## src/rtl/aoi21_pipe_if.sv

```systemverilog
// Valid/ready stream bundle for aoi21_pipe: operand side (IN_*, A/B/C/MODE) and result side
// (OUT_*, Y). The producer/consumer environment uses master; the pipeline uses slave.
`timescale 1ns / 1ps

interface aoi21_pipe_if #(
    parameter int unsigned WIDTH = 8
) ();
    logic             IN_VALID;
    logic             IN_READY;
    logic [WIDTH-1:0] A;
    logic [WIDTH-1:0] B;
    logic [WIDTH-1:0] C;
    logic [1:0]       MODE;
    logic             OUT_VALID;
    logic             OUT_READY;
    logic [WIDTH-1:0] Y;

    modport master (
        output IN_VALID,
        output A,
        output B,
        output C,
        output MODE,
        output OUT_READY,
        input  IN_READY,
        input  OUT_VALID,
        input  Y
    );

    modport slave (
        input  IN_VALID,
        input  A,
        input  B,
        input  C,
        input  MODE,
        input  OUT_READY,
        output IN_READY,
        output OUT_VALID,
        output Y
    );
endinterface

```

## src/rtl/aoi21_pipe.sv

```systemverilog
// Pipelined WIDTH-lane AOI21/OAI21/AO21/OA21 datapath with DEPTH elastic valid/ready stages.
// Optional output toggle counter is built only when AOI_TOGGLE_CNT_EN is defined.
`timescale 1ns / 1ps

module aoi21_pipe #(
    parameter int unsigned WIDTH = 8,
    parameter int unsigned DEPTH = 2,
    parameter int unsigned CNT_W = 16
) (
    input  logic             CLK,
    input  logic             R,
    aoi21_pipe_if.slave      bus,
    input  logic             TGL_CLR,
    output logic [CNT_W-1:0] TOGGLE_CNT
);

    logic [WIDTH-1:0] f_d;
    logic [DEPTH-1:0] v_q;
    logic [WIDTH-1:0] d_q [DEPTH];
    logic [DEPTH-1:0] rdy;

    // Mode is consumed together with the operands, so it travels inside the data word.
    always_comb begin
        f_d = '0;
        unique case (bus.MODE)
            2'b00:   f_d = ~((bus.A & bus.B) | bus.C);
            2'b01:   f_d = ~((bus.A | bus.B) & bus.C);
            2'b10:   f_d = (bus.A & bus.B) | bus.C;
            2'b11:   f_d = (bus.A | bus.B) & bus.C;
            default: f_d = '0;
        endcase
    end

    for (genvar i = 0; i < DEPTH; i++) begin : g_stage
        logic             v_in;
        logic [WIDTH-1:0] d_in;
        logic             v_d;
        logic [WIDTH-1:0] d_d;

        if (i == 0) begin : g_head
            assign v_in = bus.IN_VALID;
            assign d_in = f_d;
        end else begin : g_body
            assign v_in = v_q[i-1];
            assign d_in = d_q[i-1];
        end

        // Closed form of the ready chain: stage i can move unless it and every later stage are full
        // and the sink stalls.
        assign rdy[i] = bus.OUT_READY | ~(&v_q[DEPTH-1:i]);

        always_comb begin
            v_d = v_q[i];
            d_d = d_q[i];
            if (rdy[i]) begin
                v_d = v_in;
                if (v_in) begin
                    d_d = d_in;
                end
            end
        end

        always_ff @(posedge CLK or negedge R) begin
            if (!R) begin
                v_q[i] <= 1'b0;
                d_q[i] <= '0;
            end else begin
                v_q[i] <= v_d;
                d_q[i] <= d_d;
            end
        end
    end

    assign bus.IN_READY  = rdy[0];
    assign bus.OUT_VALID = v_q[DEPTH-1];
    assign bus.Y         = d_q[DEPTH-1];

`ifdef AOI_TOGGLE_CNT_EN
    localparam int unsigned SumW = CNT_W + 32;

    logic             hs;
    logic [WIDTH-1:0] last_y_q;
    logic [WIDTH-1:0] last_y_d;
    logic [CNT_W-1:0] tgl_cnt_q;
    logic [CNT_W-1:0] tgl_cnt_d;
    logic [WIDTH-1:0] diff;
    int unsigned      pop;
    logic [SumW-1:0]  sum;

    assign hs = bus.OUT_VALID & bus.OUT_READY;

    always_comb begin
        diff = bus.Y ^ last_y_q;
        pop  = 0;
        for (int k = 0; k < WIDTH; k++) begin
            pop = pop + 32'(diff[k]);
        end
        // Extra headroom so a wide popcount cannot wrap before the saturation test.
        sum       = SumW'(tgl_cnt_q) + SumW'(pop);
        tgl_cnt_d = tgl_cnt_q;
        last_y_d  = last_y_q;
        if (TGL_CLR) begin
            tgl_cnt_d = '0;
            last_y_d  = '0;
        end else if (hs) begin
            last_y_d  = bus.Y;
            tgl_cnt_d = (|sum[SumW-1:CNT_W]) ? {CNT_W{1'b1}} : sum[CNT_W-1:0];
        end
    end

    always_ff @(posedge CLK or negedge R) begin
        if (!R) begin
            tgl_cnt_q <= '0;
            last_y_q  <= '0;
        end else begin
            tgl_cnt_q <= tgl_cnt_d;
            last_y_q  <= last_y_d;
        end
    end

    assign TOGGLE_CNT = tgl_cnt_q;
`else
    logic unused_tgl_clr;
    assign unused_tgl_clr = TGL_CLR;
    assign TOGGLE_CNT     = '0;
`endif

endmodule

```

## src/flat_wrapper.sv

```systemverilog
// flat-port wrapper written by rule: the top's interface ports become plain ports
module aoi21_pipe_flat 
#(
    parameter int unsigned WIDTH = 8,
    parameter int unsigned DEPTH = 2,
    parameter int unsigned CNT_W = 16
)
  (CLK, R, TGL_CLR, TOGGLE_CNT, bus_IN_VALID, bus_A, bus_B, bus_C, bus_MODE, bus_OUT_READY, bus_IN_READY, bus_OUT_VALID, bus_Y);
  aoi21_pipe_if #(.WIDTH(WIDTH)) bus_i ();
  input  logic CLK;
  input  logic R;
  input  logic TGL_CLR;
  output logic [CNT_W-1:0] TOGGLE_CNT;
  input wire logic [$bits(bus_i.IN_VALID)-1:0] bus_IN_VALID;
  input wire logic [$bits(bus_i.A)-1:0] bus_A;
  input wire logic [$bits(bus_i.B)-1:0] bus_B;
  input wire logic [$bits(bus_i.C)-1:0] bus_C;
  input wire logic [$bits(bus_i.MODE)-1:0] bus_MODE;
  input wire logic [$bits(bus_i.OUT_READY)-1:0] bus_OUT_READY;
  output wire logic [$bits(bus_i.IN_READY)-1:0] bus_IN_READY;
  output wire logic [$bits(bus_i.OUT_VALID)-1:0] bus_OUT_VALID;
  output wire logic [$bits(bus_i.Y)-1:0] bus_Y;
  assign bus_i.IN_VALID = bus_IN_VALID;
  assign bus_i.A = bus_A;
  assign bus_i.B = bus_B;
  assign bus_i.C = bus_C;
  assign bus_i.MODE = bus_MODE;
  assign bus_i.OUT_READY = bus_OUT_READY;
  assign bus_IN_READY = bus_i.IN_READY;
  assign bus_OUT_VALID = bus_i.OUT_VALID;
  assign bus_Y = bus_i.Y;
  aoi21_pipe #(.WIDTH(WIDTH), .DEPTH(DEPTH), .CNT_W(CNT_W)) u_core (.CLK(CLK), .R(R), .bus(bus_i), .TGL_CLR(TGL_CLR), .TOGGLE_CNT(TOGGLE_CNT));
endmodule
```

## config.mk

```make
export PLATFORM = ihp-sg13g2
export DESIGN_NAME = aoi21_pipe_flat
export DESIGN_NICKNAME = d
export VERILOG_FILES = /design/src/rtl/aoi21_pipe_if.sv /design/src/rtl/aoi21_pipe.sv /design/src/flat_wrapper.sv
export SDC_FILE = /design/constraint.sdc
export NUM_CORES = 1
export LEC_CHECK = 0
export BUFFER_PORTS_ARGS = -buffer_cell sg13g2_buf_1
export CORE_MARGIN = 20
export CORE_UTILIZATION = 23
export CTS_CLUSTER_SIZE = 8
export DETAILED_ROUTE_END_ITERATION = 10
export MAX_ROUTING_LAYER = Metal4
export PLACE_DENSITY_LB_ADDON = 0.2
export SYNTH_ARGS = -nofsm -noshare
export SYNTH_HDL_FRONTEND = slang
export SYNTH_SLANG_ARGS = --single-unit
```

## constraint.sdc

```tcl
create_clock -name CLK -period 0.8 [get_ports CLK]
set_clock_uncertainty 0.05 [all_clocks]
set_input_delay 0.16 -clock CLK [delete_from_list [all_inputs] [get_ports CLK]]
set_output_delay 0.16 -clock CLK [all_outputs]
set_load 0.005 [all_outputs]
```

Word level (Yosys, flattened, before mapping) --
Index checks and enable logic that the tools add are counted.
Cells by class: bitwise logic cells 10, reduce and logical (&&, ||, !) cells 4, mux-type cells 1, equality and inequality tests 3
Operator list (number):
- $pmux W8 S4 | 1
- $and A8 B8 Y8 | 2
- $not A8 Y8 | 2
- $or A8 B8 Y8 | 2
- $reduce_and A2 Y1 | 3
- $eq A2 B2 Y1 const B | 2
- $eq A2 B1 Y1 const B | 1
- $logic_not A2 Y1 | 1
- $not A1 Y1 | 2
- $or A1 B1 Y1 | 2
Word-level totals: logic and storage cells 22, input port bits 31, output and inout port bits 26, bits in registers 18

Longest topological paths before layout --
depth in word-level cells 4, mapped depth 5

Worst setup path before layout --
OpenSTA, ideal clock, no wires.
path kind reg2reg, start register u_core.v_q[0] (netlist: u_core.g_stage[1].v_in), end register u_core.d_q (netlist bit u_core.g_stage[1].d_in[5]), arrival 615 ps, stages on the path, launching flop included 6, setup slack 7 ps, data required time 622 ps, path buffers 1, setup time 128 ps, cell sequence dfrbpq_1 nand3b_1 nand2_2 buf_8 nand2_2 o21ai_1
On the way: longest elaborated chain between the ends 4
RTL lines:
- start, declared | RTL line aoi21_pipe.sv:18 | logic [DEPTH-1:0] v_q;
- start signal, assigned by index | RTL line aoi21_pipe.sv:68 | v_q[i] <= v_d;
- $reduce_and A2 Y1 | RTL line aoi21_pipe.sv:50 | assign rdy[i] = bus.OUT_READY | ~(&v_q[DEPTH-1:i]);
- $not A1 Y1 | RTL line aoi21_pipe.sv:50
- $or A1 B1 Y1 | RTL line aoi21_pipe.sv:50
- named net bus_IN_READY | RTL line flat_wrapper.sv:20 | output wire logic [$bits(bus_i.IN_READY)-1:0] bus_IN_READY;
- $reduce_and A2 Y1 (no source line)
- end signal, assigned by index | RTL line aoi21_pipe.sv:66 | d_q[i] <= '0;
- end signal, assigned by index | RTL line aoi21_pipe.sv:69 | d_q[i] <= d_d;
- end, declared | RTL line aoi21_pipe.sv:19 | logic [WIDTH-1:0] d_q [DEPTH];
The timed path passes the listed nets, and every way through them passes these cells. A chain may end at the register's enable or synchronous reset.

Final worst setup path --
start register u_core.v_q[0] (netlist: u_core.g_stage[1].v_in), end output port bus_IN_READY
On the way: longest elaborated chain between the ends 3
RTL lines (RTL line):
- $reduce_and A2 Y1 | aoi21_pipe.sv:50
- $not A1 Y1 | aoi21_pipe.sv:50
- $or A1 B1 Y1 | aoi21_pipe.sv:50
- end, declared | flat_wrapper.sv:20
Every way passes these cells.

==> flow_metrics.env <==
export IMPL_status="complete, but fails checks"
export IMPL_violations="setup timing"
export IMPL_synth_cell_type_count=12
export IMPL_synth_seq_cells=18
export IMPL_tns_ns=-0.224
export IMPL_grt_usage_pct=4.64
export IMPL_yosysSeqAreaShare_pct=51.4
export IMPL_ff2ff_path_depth=5
export IMPL_period_share_pct=105
export IMPL_taps=0
export IMPL_endpoint_kind="primary output"
export IMPL_yosys_area_top_type="dfrbpq_1"
export IMPL_synth_top_cell_area_share_pct=51.4
export IMPL_stdcell_area_um2=2250
export IMPL_io_pins=57
export IMPL_rsz0062_at_grt="true"
export IMPL_grt_pass1_wl_um=5530
export IMPL_setup_slack_ns=-0.0375
export IMPL_final_max_slew_violation_count=0
export IMPL_initial_utilization_pct=24.0
export IMPL_start_kind="flip-flop"
export IMPL_cts_root_buf="buf_4"
export IMPL_clk_pin_slew_worst_paths_ns=0.04
export IMPL_relSlewSlack_pct=90.8
export IMPL_setup_viol=9
export IMPL_drc=0
export IMPL_post_drt_wl_per_cell_um=22.9
export IMPL_cp_required_ns=0.59
export IMPL_cts_tree="built"
export IMPL_path_max_fanout=2
export IMPL_whs_path_depth=2
export IMPL_dpl_cell_area_um2=2040
export IMPL_syn_inst=99
export IMPL_postRouteAntennaNets=0
export IMPL_finalNetCount=190
export IMPL_metal4_length_um=14
export IMPL_hold_path_class="primary input to flip-flop"
export IMPL_via_per_inst=4.89
export IMPL_routed_wl_um=3630
export IMPL_grt_overflow=0
export IMPL_grt_pass1_vias=854
export IMPL_stdcell_count=159
export IMPL_drt_iter0_drc=27
export IMPL_cts_hold_fix_buffers=0
export IMPL_ys_warn_count=1
export IMPL_fmax_ghz=1.19
export IMPL_core_um2=7150
export IMPL_final_cell_mix="51 x buf_1, 17 x dfrbpq_1, 16 x o21ai_1, 16 x a21oi_1, 16 x tielo"
export IMPL_syn_to_final_growth_pct=31.4
export IMPL_netlist_area_um2=1710
export IMPL_grt_max_degree=9
export IMPL_worst_slew_pin_slew_ns=0.230
export IMPL_finalHoldViolCount=0
export IMPL_p_per_area_nw_per_um2=1040
export IMPL_final_common_cell="buf_1"
export IMPL_dp_slack_ns=-0.0465
export IMPL_peakVddDrop_uv=4810
export IMPL_antenna_found_initial=0
export IMPL_cap_violations=0
export IMPL_drv_fanout=0
export IMPL_syn_avg_cell_area_um2=17.3
export IMPL_antenna_cells=0
export IMPL_criticalPathCategory="flip-flop to primary output"
export IMPL_synthTopCellsByArea="dfrbpq_1 51%, a21oi_1 8.5%, mux2_1 8.5%"
export IMPL_drive_gt1_share_pct=12.6
export IMPL_die_w_um=126
export IMPL_worst_endpoint_arrival_ns=0.63
export IMPL_std_cell_rows=22
export IMPL_routabilityCongestion=0.709
export IMPL_port_buffers=39
export IMPL_clockBufferDepth=2
export IMPL_clock_latency_ns=0.18
export IMPL_die_area_um2=16000
export IMPL_place_inst=143
export IMPL_vias=777
export IMPL_wl_metal2_um=1660
export IMPL_htreeDepth=2
export IMPL_drt_pass1_iterations=4
export IMPL_post_dp_hpwl_um=3110
export IMPL_total_leakage_power_nw=315
export IMPL_top_layer_used="Metal4"
export IMPL_metal3WireLength_um=1960
export IMPL_fp_dieH_um=126
export IMPL_cts_buffers=5
export IMPL_fin_util_pct=31.5
export IMPL_min_period_ns=0.838
export IMPL_cts_sinks=18
-- critical path: stages (launching register included) --
cell      delay [ns]
dfrbpq_1        0.18
nand3b_1        0.10
buf_1           0.09
buf_1           0.08
-- power by group --
part | switching, mW | internal, mW | total [mW]
Clock | 0.199 | 0.237 | 0.436
Combinational | 0.171 | 0.217 | 0.388
Sequential | 0.0640 | 1.46 | 1.52
Total | 0.434 | 1.91 | 2.35
-- Yosys cell counts --
cell and count:
tielo 1, o21ai_1 16, buf_1 17, buf_8 1
dfrbpq_1 18, nand2b_1 3, nand2_2 4, nand3b_1 1
a21oi_1 16, xor2_1 8, nand2_1 6, mux2_1 8
-- metal layers --
metal   GRT usage (%)  vias to the layer above
Metal1              -                      439
Metal2           7.18                      334
Metal3           6.22                        4
Metal4              0                        0
Metal5              -                        -
-- cell families after synthesis --
family	count (synthesis)	share of synthesized area [%]
DFF	18	51.4
and+or+nand+nor	14	7.41
buffers and inverters	18	8.57
muxes	8	8.47
AOI/OAI and AO/OA	32	16.9
xor gates and xnor gates	8	6.77
other	1	0.423
-- state kept, by name (all words and copies together) (netlist names) --
name,flops
u_core.bus.OUT_VALID,1
u_core.bus.Y,8
u_core.g_stage.d_in,8
u_core.g_stage.v_in,1
-- metrics by stage --
stage / hold WS (ns) / total power, mW
2_1_floorplan: 0.207 / 1.72
3_3_place_gp: 0.224 / 1.87
3_5_place_dp: 0.231 / 1.88
4_1_cts: 0.115 / 2.35
5_1_grt: 0.139 / 2.48
6_report: 0.114 / 2.35
-- layout make-up --
cell class | count | area, um2
fillers | 486 | 4890
flip-flops and latches | 18 | 884
multi-input cells | 62 | 697
repair buffers | 56 | 474
tie cells | 16 | 116
clock buffers | 5 | 72.6
clock inverters | 2 | 10.9
-- timing repair --
item                                    CTS  global route
endpoints found under the setup margin    3            18
setup buffers                             6             4
gates cloned                              0             0
pin swaps                                 2             2
gates resized for setup                   7             3
-- worst paths after layout --
path | from | endpoint | slack, ns
max in group asynchronous | R | u_core.g_stage[1].d_in[0] | 0.33
setup reg to reg | u_core.bus.OUT_VALID | u_core.bus.Y[6] | -0.03
setup / recovery | u_core.g_stage[1].v_in | bus_IN_READY | -0.04
hold / removal | bus_IN_VALID | u_core.g_stage[1].v_in | 0.11
hold reg to reg | u_core.g_stage[1].d_in[5] | u_core.g_stage[1].d_in[5] | 0.24
min in group asynchronous | R | u_core.bus.Y[6] | 0.29
(Power assumes the default switching activity.)
